--- src/rtl/branch_resolver_pkg.sv ---
// branch_types_pkg: types shared by the branch resolver slice.
//   pred_rec_t : one in-flight BTB prediction {pc, phit, target}
//   res_t      : BTB write decided at resolution (none / install / invalidate)
//   br_state_t : resolver FSM state
//   verdict_t  : result of comparing a prediction with the EX outcome
//   judge()    : the prediction-vs-outcome decision table
package branch_types_pkg;

  // Word-address width the record type is built for (byte PC[31:2]).
  localparam int REC_WADDR = 30;

  typedef struct packed {
    logic [REC_WADDR-1:0] pc;
    logic                 phit;
    logic [REC_WADDR-1:0] target;
  } pred_rec_t;

  typedef enum logic [1:0] {
    RES_OK      = 2'd0,
    RES_INSTALL = 2'd1,
    RES_INVAL   = 2'd2
  } res_t;

  typedef enum logic {
    BR_RUN   = 1'b0,
    BR_FLUSH = 1'b1
  } br_state_t;

  typedef struct packed {
    logic miss;     // fetch went down the wrong path
    res_t res;      // BTB write to perform
    logic use_seq;  // redirect to pc+1 instead of the actual target
  } verdict_t;

  // A hit predicted "taken to target". Anything that was not a taken
  // branch under a hit falls through (invalidate, redirect pc+1); a taken
  // branch that was not predicted, or predicted to the wrong place,
  // installs the real target and redirects there.
  function automatic verdict_t judge(input logic phit, input logic is_br,
                                     input logic taken, input logic tgt_match);
    verdict_t v;
    v = '{miss: 1'b0, res: RES_OK, use_seq: 1'b0};
    if (phit) begin
      if (!is_br || !taken) begin
        v.miss    = 1'b1;
        v.res     = RES_INVAL;
        v.use_seq = 1'b1;
      end else if (!tgt_match) begin
        v.miss = 1'b1;
        v.res  = RES_INSTALL;
      end
    end else if (is_br && taken) begin
      v.miss = 1'b1;
      v.res  = RES_INSTALL;
    end
    return v;
  endfunction

endpackage

--- src/rtl/branch_resolver_if.sv ---
// branch_resolver_if: fetch-side push, EX-side pop and all resolver outputs.
//   master : the pipeline (drives fetch_* and ex_*, observes results)
//   slave  : the resolver
// Handshake: there is no back-pressure. fetch_push and ex_valid are
// single-cycle qualifiers sampled on the rising clock edge; a push or pop
// the resolver cannot honour is dropped and reported through the sticky err.
// state_dbg exposes the resolver FSM state for observation.
interface branch_resolver_if
  import branch_types_pkg::*;
#(
  parameter int WADDR = REC_WADDR,
  parameter int CNTW  = 16
);
  logic             fetch_push;
  logic [WADDR-1:0] fetch_pc;
  logic             fetch_phit;
  logic [WADDR-1:0] fetch_target;
  logic             ex_valid;
  logic             ex_is_br;
  logic             ex_taken;
  logic [WADDR-1:0] ex_target;
  logic             upd_en;
  logic             upd_valid;
  logic [WADDR-1:0] upd_pc;
  logic [WADDR-1:0] upd_target;
  logic             flush;
  logic [WADDR-1:0] redirect_pc;
  logic             full;
  logic             empty;
  logic             err;
  logic [CNTW-1:0]  br_cnt;
  logic [CNTW-1:0]  miss_cnt;
  br_state_t        state_dbg;

  modport master (
    output fetch_push, fetch_pc, fetch_phit, fetch_target,
    output ex_valid, ex_is_br, ex_taken, ex_target,
    input  upd_en, upd_valid, upd_pc, upd_target, flush, redirect_pc,
    input  full, empty, err, br_cnt, miss_cnt, state_dbg
  );

  modport slave (
    input  fetch_push, fetch_pc, fetch_phit, fetch_target,
    input  ex_valid, ex_is_br, ex_taken, ex_target,
    output upd_en, upd_valid, upd_pc, upd_target, flush, redirect_pc,
    output full, empty, err, br_cnt, miss_cnt, state_dbg
  );
endinterface

--- src/rtl/branch_resolver_pred_fifo.sv ---
// pred_fifo: in-order queue of DEPTH prediction records.
//   CLK, RST   : clock, asynchronous active-high reset
//   push, pop  : enqueue wr_data / dequeue head (caller guarantees legality)
//   clear      : drop all records; wins over push/pop
//   rd_data    : current head record
//   full/empty : occupancy after the most recent edge
// Pointers carry one extra wrap bit so equal indices can be told apart
// as empty (wrap bits equal) or full (wrap bits differ).
module pred_fifo
  import branch_types_pkg::*;
#(
  parameter int DEPTH = 4
) (
  input  logic      CLK,
  input  logic      RST,
  input  logic      push,
  input  logic      pop,
  input  logic      clear,
  input  pred_rec_t wr_data,
  output pred_rec_t rd_data,
  output logic      full,
  output logic      empty
);
  localparam int AW = $clog2(DEPTH);

  pred_rec_t     mem [DEPTH];
  logic [AW:0]   wr_ptr;
  logic [AW:0]   rd_ptr;

  always_ff @(posedge CLK or posedge RST) begin
    if (RST) begin
      wr_ptr <= '0;
      rd_ptr <= '0;
    end else if (clear) begin
      wr_ptr <= '0;
      rd_ptr <= '0;
    end else begin
      if (push) wr_ptr <= wr_ptr + (AW+1)'(1);
      if (pop)  rd_ptr <= rd_ptr + (AW+1)'(1);
    end
  end

  // Storage needs no reset: a slot is only read after it was written.
  always_ff @(posedge CLK) begin
    if (push && !clear) mem[wr_ptr[AW-1:0]] <= wr_data;
  end

  assign rd_data = mem[rd_ptr[AW-1:0]];
  assign empty   = (wr_ptr == rd_ptr);
  assign full    = (wr_ptr[AW] != rd_ptr[AW]) &&
                   (wr_ptr[AW-1:0] == rd_ptr[AW-1:0]);
endmodule

--- src/rtl/branch_resolver.sv ---
// branch_resolver: matches each instruction leaving EX with the BTB
// prediction recorded when it was fetched, issues the BTB install /
// invalidate write, and on a misprediction flushes IF/ID for one cycle
// with the corrected fetch address.
//   CLK, RST : clock, asynchronous active-high reset
//   bus      : branch_resolver_if.slave (fetch push, EX pop, BTB update,
//              flush/redirect, queue status, sticky err, statistics)
// WADDR must equal branch_types_pkg::REC_WADDR (the record width).
module branch_resolver
  import branch_types_pkg::*;
#(
  parameter int DEPTH = 4,
  parameter int WADDR = REC_WADDR,
  parameter int CNTW  = 16
) (
  input  logic              CLK,
  input  logic              RST,
  branch_resolver_if.slave  bus
);
  br_state_t        state_q, state_d;
  pred_rec_t        head, wr_rec;
  logic             fifo_full, fifo_empty, fifo_clear;
  logic             in_run, pop_fire, push_fire, miss_now, err_set;
  verdict_t         v;
  logic [WADDR-1:0] seq_pc;

  logic             upd_en_q, upd_valid_q, err_q;
  logic [WADDR-1:0] upd_pc_q, upd_target_q, redirect_q;
  logic [CNTW-1:0]  br_cnt_q, miss_cnt_q;

  assign wr_rec = '{pc: bus.fetch_pc, phit: bus.fetch_phit,
                    target: bus.fetch_target};

  pred_fifo #(.DEPTH(DEPTH)) u_fifo (
    .CLK     (CLK),
    .RST     (RST),
    .push    (push_fire),
    .pop     (pop_fire),
    .clear   (fifo_clear),
    .wr_data (wr_rec),
    .rd_data (head),
    .full    (fifo_full),
    .empty   (fifo_empty)
  );

  // Resolution and queue control. Everything arriving during FLUSH is
  // wrong-path, and a push in the mispredicting cycle is wrong-path too.
  assign in_run     = (state_q == BR_RUN);
  assign pop_fire   = in_run && bus.ex_valid && !fifo_empty;
  assign v          = judge(head.phit, bus.ex_is_br, bus.ex_taken,
                            bus.ex_target == head.target);
  assign miss_now   = pop_fire && v.miss;
  // A pop in the same cycle frees the slot, so push-when-full is fine then.
  assign push_fire  = in_run && bus.fetch_push && !miss_now &&
                      (!fifo_full || pop_fire);
  assign fifo_clear = (state_q == BR_FLUSH);
  assign err_set    = in_run &&
                      ((bus.fetch_push && fifo_full && !pop_fire) ||
                       (bus.ex_valid && fifo_empty));
  assign seq_pc     = head.pc + WADDR'(1);

  // FSM: state register
  always_ff @(posedge CLK or posedge RST) begin
    if (RST) state_q <= BR_RUN;
    else     state_q <= state_d;
  end

  // FSM: next state
  always_comb begin
    state_d = state_q;
    case (state_q)
      BR_RUN:   if (miss_now) state_d = BR_FLUSH;
      BR_FLUSH: state_d = BR_RUN;
      default:  state_d = BR_RUN;
    endcase
  end

  // FSM: outputs
  always_comb begin
    bus.flush     = (state_q == BR_FLUSH);
    bus.state_dbg = state_q;
  end

  // BTB update, redirect, sticky error and statistics registers.
  always_ff @(posedge CLK or posedge RST) begin
    if (RST) begin
      upd_en_q     <= 1'b0;
      upd_valid_q  <= 1'b0;
      upd_pc_q     <= '0;
      upd_target_q <= '0;
      redirect_q   <= '0;
      err_q        <= 1'b0;
      br_cnt_q     <= '0;
      miss_cnt_q   <= '0;
    end else begin
      upd_en_q <= miss_now;
      if (miss_now) begin
        upd_valid_q  <= (v.res == RES_INSTALL);
        upd_pc_q     <= head.pc;
        upd_target_q <= bus.ex_target;
        redirect_q   <= v.use_seq ? seq_pc : bus.ex_target;
        if (miss_cnt_q != '1) miss_cnt_q <= miss_cnt_q + CNTW'(1);
      end
      if (pop_fire && bus.ex_is_br && br_cnt_q != '1)
        br_cnt_q <= br_cnt_q + CNTW'(1);
      if (err_set) err_q <= 1'b1;
    end
  end

  assign bus.upd_en      = upd_en_q;
  assign bus.upd_valid   = upd_valid_q;
  assign bus.upd_pc      = upd_pc_q;
  assign bus.upd_target  = upd_target_q;
  assign bus.redirect_pc = redirect_q;
  assign bus.full        = fifo_full;
  assign bus.empty       = fifo_empty;
  assign bus.err         = err_q;
  assign bus.br_cnt      = br_cnt_q;
  assign bus.miss_cnt    = miss_cnt_q;
endmodule
--- src/flat_wrapper.sv ---
// flat-port wrapper written by rule: the top's interface ports become plain ports
module branch_resolver_flat import branch_types_pkg::*;
#(
  parameter int DEPTH = 4,
  parameter int WADDR = REC_WADDR,
  parameter int CNTW  = 16
)
  (CLK, RST, bus_fetch_push, bus_fetch_pc, bus_fetch_phit, bus_fetch_target, bus_ex_valid, bus_ex_is_br, bus_ex_taken, bus_ex_target, bus_upd_en, bus_upd_valid, bus_upd_pc, bus_upd_target, bus_flush, bus_redirect_pc, bus_full, bus_empty, bus_err, bus_br_cnt, bus_miss_cnt, bus_state_dbg);
  branch_resolver_if #(.WADDR(WADDR), .CNTW(CNTW)) bus_i ();
  input  logic CLK;
  input  logic RST;
  input wire logic [$bits(bus_i.fetch_push)-1:0] bus_fetch_push;
  input wire logic [$bits(bus_i.fetch_pc)-1:0] bus_fetch_pc;
  input wire logic [$bits(bus_i.fetch_phit)-1:0] bus_fetch_phit;
  input wire logic [$bits(bus_i.fetch_target)-1:0] bus_fetch_target;
  input wire logic [$bits(bus_i.ex_valid)-1:0] bus_ex_valid;
  input wire logic [$bits(bus_i.ex_is_br)-1:0] bus_ex_is_br;
  input wire logic [$bits(bus_i.ex_taken)-1:0] bus_ex_taken;
  input wire logic [$bits(bus_i.ex_target)-1:0] bus_ex_target;
  output wire logic [$bits(bus_i.upd_en)-1:0] bus_upd_en;
  output wire logic [$bits(bus_i.upd_valid)-1:0] bus_upd_valid;
  output wire logic [$bits(bus_i.upd_pc)-1:0] bus_upd_pc;
  output wire logic [$bits(bus_i.upd_target)-1:0] bus_upd_target;
  output wire logic [$bits(bus_i.flush)-1:0] bus_flush;
  output wire logic [$bits(bus_i.redirect_pc)-1:0] bus_redirect_pc;
  output wire logic [$bits(bus_i.full)-1:0] bus_full;
  output wire logic [$bits(bus_i.empty)-1:0] bus_empty;
  output wire logic [$bits(bus_i.err)-1:0] bus_err;
  output wire logic [$bits(bus_i.br_cnt)-1:0] bus_br_cnt;
  output wire logic [$bits(bus_i.miss_cnt)-1:0] bus_miss_cnt;
  output wire logic [$bits(bus_i.state_dbg)-1:0] bus_state_dbg;
  assign bus_i.fetch_push = bus_fetch_push;
  assign bus_i.fetch_pc = bus_fetch_pc;
  assign bus_i.fetch_phit = bus_fetch_phit;
  assign bus_i.fetch_target = bus_fetch_target;
  assign bus_i.ex_valid = bus_ex_valid;
  assign bus_i.ex_is_br = bus_ex_is_br;
  assign bus_i.ex_taken = bus_ex_taken;
  assign bus_i.ex_target = bus_ex_target;
  assign bus_upd_en = bus_i.upd_en;
  assign bus_upd_valid = bus_i.upd_valid;
  assign bus_upd_pc = bus_i.upd_pc;
  assign bus_upd_target = bus_i.upd_target;
  assign bus_flush = bus_i.flush;
  assign bus_redirect_pc = bus_i.redirect_pc;
  assign bus_full = bus_i.full;
  assign bus_empty = bus_i.empty;
  assign bus_err = bus_i.err;
  assign bus_br_cnt = bus_i.br_cnt;
  assign bus_miss_cnt = bus_i.miss_cnt;
  assign bus_state_dbg = bus_i.state_dbg;
  branch_resolver #(.DEPTH(DEPTH), .WADDR(WADDR), .CNTW(CNTW)) u_core (.CLK(CLK), .RST(RST), .bus(bus_i));
endmodule
--- config.mk ---
export PLATFORM = asap7
export DESIGN_NAME = branch_resolver_flat
export DESIGN_NICKNAME = d
export VERILOG_FILES = /design/src/rtl/branch_resolver_pkg.sv /design/src/rtl/branch_resolver_if.sv /design/src/rtl/branch_resolver_pred_fifo.sv /design/src/rtl/branch_resolver.sv /design/src/flat_wrapper.sv
export SDC_FILE = /design/constraint.sdc
export NUM_CORES = 1
export LEC_CHECK = 0
export ABC_AREA = 1
export BUFFER_PORTS_ARGS = -buffer_cell BUFx2_ASAP7_75t_R
export CORE_UTILIZATION = 55
export CORNER = WC
export DETAILED_ROUTE_END_ITERATION = 8
export GPL_TIMING_DRIVEN = 1
export PLACE_DENSITY = 0.79
export SLEW_MARGIN = 30
export SYNTH_ARGS = -nofsm -noshare
export SYNTH_HDL_FRONTEND = slang
export SYNTH_SLANG_ARGS = --single-unit
export TNS_END_PERCENT = 50
--- constraint.sdc ---
# times in ps, capacitances in fF
create_clock -name CLK -period 671 [get_ports CLK]
set_clock_uncertainty 15 [all_clocks]
set_input_delay 0 -clock CLK [delete_from_list [all_inputs] [get_ports CLK]]
set_output_delay 0 -clock CLK [all_outputs]
set_load 1 [all_outputs]
==> results of run 1 <==
-- power groups by stage --
stage	clock, mW	combinational, mW	sequential [mW]
2_1_floorplan	0	1.59	1.04
3_3_place_gp	0	1.91	1.06
3_5_place_dp	0	1.95	1.06
4_1_cts	0.428	2.06	1.05
5_1_grt	0.444	2.26	1.07
6_report	0.428	2.17	1.05
-- layer usage --
layer / part of all wire, % / wire [um]
M7: 0 / 0
M6: 0 / 0
M5: 3.4 / 289
M4: 14 / 1200
M3: 50 / 4250
M2: 32 / 2720
-- repair_timing --
action	CTS	global route
hold buffers	463	1
endpoints found under the hold margin	417	1
gates cloned	8	12
endpoints found under the setup margin	353	355
setup buffers	13	20
pin swaps	6	4
-- per-stage QoR --
| step | worst slack, ps | cells | hold WS, ps | setup TNS [ps] | instance area, sq um |
|---|---|---|---|---|---|
| floorplan | 8.29 | 2702 | -4.40 | 0 | 327 |
| global placement | -39.0 | 3128 | 30.6 | -7672 | 351 |
| detailed placement | -49.8 | 3128 | 30.9 | -11795 | 351 |
| CTS | -24.5 | 3654 | 0.146 | -3061 | 401 |
| global route | -64.2 | 3685 | 2.59 | -16759 | 408 |
| finish | -54.6 | 3685 | 6.37 | -12359 | 408 |
-- worst max-delay path, cell delays in order (launching register included) --
cell and delay (ps):
DFFASRHQNx1 106, BUFx6f 49, INVx8 23, BUFx12f 33, NOR2x2 14, OAI21x1 29
INVx1 20, OAI21x1 23, NAND2x1 19, NOR2x1 34, NAND2x1 22, NOR2x1 20
NAND2x1 21, OAI21x1 44, BUFx3 51, NAND2x2 27, BUFx6f 42, BUFx12f 35
NOR2x1 19, AO21x1 29
-- cell usage after synthesis (all sizes together) --
cell	n	area share [%]
OAI21	641	23
XOR2	38	1.9
DFFASRHQN	131	15
OR2	1	0.027
AND3	20	0.55
XNOR2	5	0.25
INV	530	7.2
DFFHQN	244	22
BUF	158	4.8
OR3	2	0.055
OR4	2	0.064
NOR2	283	7.7
AO221	2	0.091
AND2	70	1.9
NAND3	41	2.1
AOI21	35	1.3
NOR3	4	0.20
OAI22	8	0.36
AND4	4	0.13
TIEHI	1	0.014
AO21	148	4.0
NAND2	143	3.9
AO22	2	0.082
AOI22	31	1.4
AOI221	1	0.064
OA21	27	0.86
-- final timing paths --
path | start | end | slack [ps] | cells after the start
min in group asynchronous | RST | u_core.bus.miss_cnt[7] | 24 | 8
max in group asynchronous | RST | u_core.bus.upd_target[14] | 519 | 8
worst min register to register | u_core.bus.redirect_pc[14] | u_core.bus.redirect_pc[14] | 70 | 1
worst min-delay path | bus_ex_valid | u_core.bus.err | 6 | 7
worst max register to register | u_core.u_fifo.rd_ptr[0] | u_core.bus.upd_target[25] | -55 | 19
worst max-delay path | u_core.u_fifo.rd_ptr[0] | u_core.bus.upd_target[25] | -55 | 19
-- kinds of logic after synthesis --
group	share of synthesized area, %
DFF	37.6
AOI/OAI and AO/OA	31.5
and+or+nand+nor	16.7
xor gates and xnor gates	2.15
other	0.0136
buffers and inverters	12.0
-- final cells by class --
type,count,area [sq um]
timing repair buffer,920,79.7
multi-input combinational,1509,163
inverter,530,23.6
fill,2695,170
clock inverter,10,1.28
sequential,375,121
tie,131,5.73
clock buffer,32,9.04
tap,178,5.19
-- flip-flops by register name, summed over array words and instances (netlist names), 3 cells and up --
register	flops
u_core.bus.upd_pc	30
u_core.bus.br_cnt	16
u_core.u_fifo.wr_ptr	3
u_core.bus.redirect_pc	30
u_core.u_fifo.rd_ptr	3
u_core.bus.upd_target	30
u_core.bus.miss_cnt	16
u_core.u_fifo.mem	244
==> impl_metrics.csv, run 1 <==
group,metric,value,unit
global_route,grt_pass1_vias,24009,
clock_tree,cts_root_buf,"BUFx8",
routing,wl_per_cell,2.29,um
place,io_buffers,225,
synthesis,ys_warn_count,1,
routing,drt-total-wl,8460,um
global_route,track_usage,14.6,%
min_path,min_path_type,"in2reg",
floorplanning,coreArea,579,sq um
sta,min_period_over_period,108,%
synthesis,netlist_instances,2572,
routing,vias,25956,
floorplanning,io_pins,226,
power_and_ir_drop,intPower,2.05,mW
critical_path,critPathCaptureType,"register",
run,maxCapViolCount,0,
clock_tree,htreeDepth,1,
layout,syn2layout_area_growth,27.2,%
place,gp_congestion,0.599,
routing,drt_iter0_drc,427,
synthesis,synthesis.area,321,sq um
floorplanning,die_h,26.2,um
sta,finalMaxSlewViolations,0,
floorplanning,core.rowCount,89,
synthesis,ys_types,37,
clock_tree,clk_latency,143,ps
floorplanning,start_util,55.5,%
sta,finalHoldViolations,0,
critical_path,arrival,815,ps
sta,worst_slew_pin_slew,215,ps
layout,num_antenna_cells,0,
global_route,grt_util_m3,31.0,%
clock_tree,cts_tree,"done",
clock_tree,cts.path.max_buffers,3,
status,violations,"negative setup slack",
routing,vias_per_cell,7.04,
power_and_ir_drop,vdd_drop_max,4.04,mV
clock_tree,clock-sinks,375,
global_route,m2_usage,33.1,%
critical_path,critPathLaunchType,"register",
power_and_ir_drop,power.density,8950,nW/um^2
layout,final_nets,3587,
power_and_ir_drop,swShare,43.7,%
layout,final_common_cell,"BUFx2",
floorplanning,die_width,26.2,um
global_route,grt-busiest-layer,"M2",
synthesis,synth-seq-cells,375,
place,hpwl,5580,um
routing,drcViolationCount,0,
floorplanning,dieArea,684,sq um
power_and_ir_drop,finalPower,3.66,mW
status,status,"finished with violations",
global_route,grt.overflow.total,0,
critical_path,critical_path_class,"reg2reg",
power_and_ir_drop,power_frac_seq,28.8,%
global_route,grt_pass1_wl,12700,um
power_and_ir_drop,switchingPower,1.60,mW
layout,mostFrequentLayoutCells,"BUFx2, OAI21x1, INVx1",
sta,setup_viol,355,
critical_path,critPathRequiredTime,761,ps
global_route,grt_max_degree,66,
synthesis,syn_area_per_cell,0.125,sq um
routing,drt_pass1_iterations,4,
critical_path,critPathMaxFanout,8,
global_route,grtUsagem4,3.47,%
synthesis,ys_seq_area_share,37.6,%
power_and_ir_drop,p_comb_share,59.4,%
sta,grt_setup_unrepaired,"true",
power_and_ir_drop,clock_power_share,11.7,%
routing,ant_nets,0,
sta,max_slew_margin,32.9,%
layout,final_core_util,70.5,%
layout,drive_above_1_share,32.5,%
sta,min_period,726,ps
sta,clock.fmax,1380,MHz
power_and_ir_drop,p_leak,4600,nW
sta,layout_setup_ws,-54.6,ps
clock_tree,clk_pin_slew_worst_paths,25,ps
clock_tree,cts_buffers,23,
No activity file was read; power rests on OpenSTA's default activity.
==> inputs of run 2 (changes only) <==
==> constraint.sdc (replaced) <==
# times in ps, capacitances in fF
create_clock -name CLK -period 671 [get_ports CLK]
set_clock_uncertainty 15 [all_clocks]
set_input_delay 201.3 -clock CLK [delete_from_list [all_inputs] [get_ports CLK]]
set_output_delay 201.3 -clock CLK [all_outputs]
set_load 1 [all_outputs]
==> impl_metrics.csv, run 2 (synthesis results as in run 1) <==
group,metric,value,unit
sta,max_slew_margin,41.5,%
layout,final_nets,3139,
sta,finalMaxSlewViolations,0,
clock_tree,cts_root_buf,"BUFx8",
routing,vias_per_cell,7.33,
critical_path,arrival,809,ps
global_route,m2_usage,31.5,%
layout,mostFrequentLayoutCells,"OAI21x1, INVx1, BUFx2",
routing,drt_pass1_iterations,4,
power_and_ir_drop,power.density,9440,nW/um^2
place,io_buffers,225,
sta,min_period,716,ps
floorplanning,start_util,55.5,%
power_and_ir_drop,p_leak,4090,nW
clock_tree,cts_tree,"done",
clock_tree,clock-sinks,375,
sta,setup_viol,355,
clock_tree,cts_buffers,22,
routing,drt_iter0_drc,436,
sta,layout_setup_ws,-44.8,ps
global_route,grt_pass1_wl,11500,um
clock_tree,clk_latency,135,ps
power_and_ir_drop,vdd_drop_max,3.92,mV
critical_path,critPathRequiredTime,764,ps
sta,grt_setup_unrepaired,"true",
critical_path,critPathMaxFanout,32,
floorplanning,die_width,26.2,um
global_route,grt_max_degree,68,
power_and_ir_drop,finalPower,3.53,mW
global_route,grt-busiest-layer,"M2",
routing,wl_per_cell,2.36,um
status,violations,"negative setup slack",
floorplanning,dieArea,684,sq um
place,hpwl,5660,um
global_route,grt_pass1_vias,21429,
routing,wl_m4,1050,um
min_path,min_path_type,"reg2reg",
routing,vias,23715,
critical_path,critPathLaunchType,"register",
clock_tree,cts_hold_buf,0,
layout,num_antenna_cells,0,
floorplanning,core.rowCount,89,
run,maxCapViolCount,0,
global_route,grt_util_m3,27.7,%
routing,ant_nets,0,
layout,n_fill_cell,2877,
clock_tree,htreeDepth,1,
sta,setup_tns,-10687,ps
global_route,grt.overflow.total,0,
routing,route.m3.wl,3800,um
layout,drive_above_1_share,22.4,%
place,dp.cells,3155,
global_route,track_usage,13.2,%
critical_path,critical_path_class,"reg2reg",
sta,worst_slew_pin_slew,187,ps
layout,syn2layout_area_growth,16.4,%
sta,min_period_over_period,107,%
layout,final_core_util,64.5,%
floorplanning,die_h,26.2,um
routing,drt-m2-wl,2630,um
floorplanning,coreArea,579,sq um
sta,clock.fmax,1400,MHz
critical_path,rrSetupSlack,-45,ps
layout,final_common_cell,"OAI21x1",
sta,finalHoldViolations,0,
routing,drcViolationCount,0,
floorplanning,io_pins,226,
layout,largest_register_ff_count,244,
layout,stdcell_count,3236,
status,status,"finished with violations",
clock_tree,clk_pin_slew_worst_paths,25,ps
critical_path,critPathCaptureType,"register",
clock_tree,cts.path.max_buffers,3,
place,gp_congestion,0.600,
routing,drt-total-wl,7640,um
global_route,grtUsagem4,3.31,%
## run 2: changes by cell type in the layout (fill, tap and decap cells not counted), sizes merged
cell / change
NAND2: -1
CKINVDC: -1
INV: +1
AND2: +1
BUF: -449
## run 2: what timing repair did
item / 4_1_cts / 5_1_grt
setup endpoints to repair: 352 / 356
pin swaps: 8 / 5
gates cloned: 9 / 5
setup buffers: 13 / 11
resized for setup: 83 / 53
## run 2: worst max-delay path: stages (launching register included)
cell and delay (ps):
DFFASRHQNx1 90, BUFx6f 40, BUFx10 58, OAI21x1 32
NOR2x1 23, OAI21x1 18, NAND2x1 38, NOR2x1 32
NAND2x1 27, NOR2x1 23, NAND2x1 23, OAI21x1 30
BUFx6f 36, NAND3x2 35, BUFx6f 50, BUFx4 54
OAI21x1 20, OAI21x1 18
## run 2: cell type report
class | count | area [sq um] | area share [%]
clock buffers | 30 | 7.96 | 2.13
clock inverters | 10 | 0.889 | 0.238
inverters | 530 | 23.7 | 6.34
multi-input cells | 1509 | 163 | 43.6
flip-flops and latches | 375 | 121 | 32.3
well taps | 178 | 5.19 | 1.39
tie cells | 131 | 5.73 | 1.53
repair buffers | 473 | 46.5 | 12.4
## run 2: path summary, 6_finish.rpt
kind	depth (start not counted)	startpoint	endpoint
worst max-delay path	17	u_core.u_fifo.rd_ptr[1]	u_core.u_fifo.mem[2][33]
max in group asynchronous	3	RST	u_core.bus.upd_pc[16]
worst min register to register	1	u_core.bus.redirect_pc[14]	u_core.bus.redirect_pc[14]
worst max register to register	17	u_core.u_fifo.rd_ptr[1]	u_core.u_fifo.mem[2][33]
worst min-delay path	1	u_core.bus.redirect_pc[14]	u_core.bus.redirect_pc[14]
min in group asynchronous	2	RST	u_core.bus.miss_cnt[8]
## run 2: metal layers
layer / share of wire [%] / vias to the layer above
M1: - / 8867
M2: 34 / 13009
M3: 50 / 1662
M4: 14 / 177
M5: 2.0 / 0
M6: 0 / 0
M7: 0 / -
## run 2: power breakdown
part | total [mW] | switching, mW | internal [mW]
Clock | 0.389 | 0.189 | 0.200
Combinational | 2.09 | 1.22 | 0.861
Sequential | 1.05 | 0.138 | 0.909
## run 2: metrics by stage
step	setup slack [ps]	hold slack [ps]	instance area (sq um)
CTS	-23.1	67.7	368
detailed placement	-48.6	68.0	354
floorplan	8.29	64.5	327
global placement	-44.4	67.2	354
global route	-54.5	63.1	374
finish	-44.8	67.0	374
==> inputs of run 3 (changes only) <==
- ABC_AREA: 1 -> default
- PLACE_DENSITY: 0.79 -> 0.77
- clock period: 671 -> 864 ps (I/O delays scaled with it)
==> impl_metrics.csv, run 3 <==
group,metric,value,unit
critical_path,rrSetupSlack,16,ps
routing,wl_m4,971,um
critical_path,critPathCaptureType,"register",
layout,n_fill_cell,2496,
layout,largest_register_ff_count,244,
sta,min_period,848,ps
synthesis,synth_top_area_share,26.2,%
synthesis,syn_area_per_cell,0.129,sq um
synthesis,ys_top_cells_by_area,"DFFHQNx1, DFFASRHQNx1, AO21x1, NAND2x1, OA21x2",
synthesis,synth-seq-cells,375,
place,gp_congestion,0.589,
synthesis,synth_flop_cell,"DFFHQNx1",
critical_path,critPathMaxFanout,30,
layout,syn2layout_area_growth,13.7,%
layout,multi_input_area,127,sq um
routing,drt_iter0_drc,564,
power_and_ir_drop,switchingPower,0.834,mW
sta,min_period_over_period,98.2,%
power_and_ir_drop,p_comb_share,52.4,%
power_and_ir_drop,power.density,7610,nW/um^2
power_and_ir_drop,clock_power_share,12.5,%
routing,vias,19920,
sta,finalMaxSlewViolations,0,
floorplanning,start_util,55.3,%
power_and_ir_drop,vdd_drop_max,3.30,mV
layout,drive_above_1_share,33.8,%
critical_path,critPathTopFamily,"simple AND/OR/NAND/NOR gates",
global_route,track_usage,12.8,%
synthesis,synth_largest_area_cell,"DFFHQNx1",
power_and_ir_drop,intPower,1.52,mW
synthesis,synthesis.area,272,sq um
sta,grt_setup_unrepaired,"false",
synthesis,ys_seq_area_share,44.4,%
routing,drt_pass1_iterations,4,
synthesis,ys_types,34,
synthesis,ys_warn_count,1,
critical_path,crit_chain,"BUFx6f, BUFx6f, AND2x2, AO21x1, XNOR2x2, AO221x1, OR4x1, OR4x1, OR4x1, AOI21x1, BUFx3, BUFx3, OR2x2, OA21x2",
routing,wl_per_cell,2.43,um
power_and_ir_drop,p_leak,3380,nW
layout,num_antenna_cells,0,
power_and_ir_drop,power_frac_seq,35.1,%
status,status,"finished, final reports clean",
run,maxCapViolCount,0,
sta,clock.fmax,1180,MHz
sta,worst_slew_pin_slew,199,ps
layout,final_nets,2556,
critical_path,slowest_stage,"DFFASRHQNx1",
critical_path,timing.critical_path.slowest_cell_delay,87,ps
synthesis,synthTopCellsByCount,"INVx1, AO21x1, DFFHQNx1, NAND2x1, OA21x2",
sta,finalHoldViolations,0,
floorplanning,dieArea,587,sq um
global_route,grt_pass1_vias,17338,
synthesis,yosysMostFrequentCell,"INVx1",
clock_tree,cts_tree,"done",
clock_tree,htreeDepth,1,
global_route,grt_max_degree,93,
routing,route.m3.wl,2850,um
critical_path,critPathLaunchType,"register",
clock_tree,cts_buffers,21,
floorplanning,coreArea,491,sq um
critical_path,arrival,925,ps
critical_path,critical_path.most_common_cell,"OR4x1",
routing,drcViolationCount,0,
global_route,grt_pass1_wl,9630,um
floorplanning,core.rowCount,82,
synthesis,netlist_instances,2113,
floorplanning,die_width,24.2,um
clock_tree,cts_root_buf,"BUFx8",
global_route,grt.overflow.total,0,
layout,mostFrequentLayoutCells,"INVx1, BUFx2, AO21x1",
min_path,min_path_type,"reg2reg",
clock_tree,clk_latency,132,ps
clock_tree,cts.path.max_buffers,3,
place,io_buffers,225,
clock_tree,clk_pin_slew_worst_paths,23,ps
layout,final_core_util,62.9,%
power_and_ir_drop,swShare,35.4,%
power_and_ir_drop,finalPower,2.35,mW
clock_tree,clock-sinks,375,
clock_tree,cts_hold_buf,0,
floorplanning,io_pins,226,
routing,drt-m2-wl,2440,um
sta,max_slew_margin,37.8,%
routing,drt-total-wl,6410,um
routing,vias_per_cell,7.55,
synthesis,async_flop_share,34.9,%
sta,setup_viol,0,
routing,ant_nets,0,
floorplanning,die_h,24.2,um
layout,final_common_cell,"INVx1",
critical_path,cp.buffers_inverters,4,
critical_path,critical_path_class,"reg2reg",
layout,seqCellArea,121,sq um
place,hpwl,4750,um
critical_path,critPathRequiredTime,941,ps
==> run 3: cells by family after synthesis <==
| family | Yosys count | synth area share, % |
|---|---|---|
| AOI/OAI and AO/OA | 581 | 21.6 |
| xor gates and xnor gates | 56 | 3.30 |
| buffers and inverters | 455 | 9.02 |
| DFF | 375 | 44.4 |
| other | 1 | 0.0161 |
| and+or+nand+nor | 645 | 21.6 |
==> run 3: area by class of cell <==
class	count	share of cell area, %
tie	131	1.85
clock inverter	1	0.0236
tap	164	1.55
sequential	375	39.1
clock buffer	36	2.76
timing repair buffer	341	9.39
multi-input combinational	1282	40.9
inverter	307	4.40
==> run 3: power groups by stage <==
stage,Sequential (mW),Clock (mW),Combinational [mW]
floorplan,0.825,0,0.986
global placement,0.836,0,1.20
detailed placement,0.839,0,1.21
CTS,0.826,0.294,1.22
global route,0.835,0.306,1.29
finish,0.825,0.294,1.23
==> run 3: metrics by stage <==
stage / setup TNS (ps) / cell area (sq um) / cells / hold slack (ps) / setup slack, ps
after floorplan: 0 / 278 / 2243 / 64.2 / 17.3
after global routing: 0 / 309 / 2637 / 73.1 / 2.46
final: 0 / 309 / 2637 / 70.3 / 16.0
after detailed placement: -2077 / 299 / 2596 / 71.6 / -34.4
after CTS: 0 / 308 / 2634 / 71.3 / 1.95
after global placement: -1478 / 299 / 2594 / 68.6 / -27.4
==> run 3: path summary, 6_finish.rpt <==
check | from | end | cells past startpoint
min reg2reg | u_core.bus.redirect_pc[3] | u_core.bus.redirect_pc[3] | 1
min in group asynchronous | RST | u_core.bus.upd_target[16] | 2
max reg2reg | u_core.u_fifo.rd_ptr[1] | u_core.bus.upd_pc[15] | 14
max | u_core.u_fifo.rd_ptr[1] | u_core.bus.upd_pc[15] | 14
max in group asynchronous | RST | u_core.bus.upd_pc[15] | 5
min | u_core.bus.redirect_pc[3] | u_core.bus.redirect_pc[3] | 1
==> run 3: layer usage <==
layer / GRT usage (%) / share of wire, % / vias up
M1: - / - / 7451
M4: 3.81 / 15 / 138
M6: 0 / 0 / 0
M7: 0 / 0 / -
M2: 33.1 / 38 / 10787
M3: 24.1 / 44 / 1544
M5: 2.21 / 2.3 / 0
==> run 3: timing repair <==
action,in CTS,in global routing
gates resized for setup,0,2
endpoints found under the setup margin,39,34
setup buffers,1,0
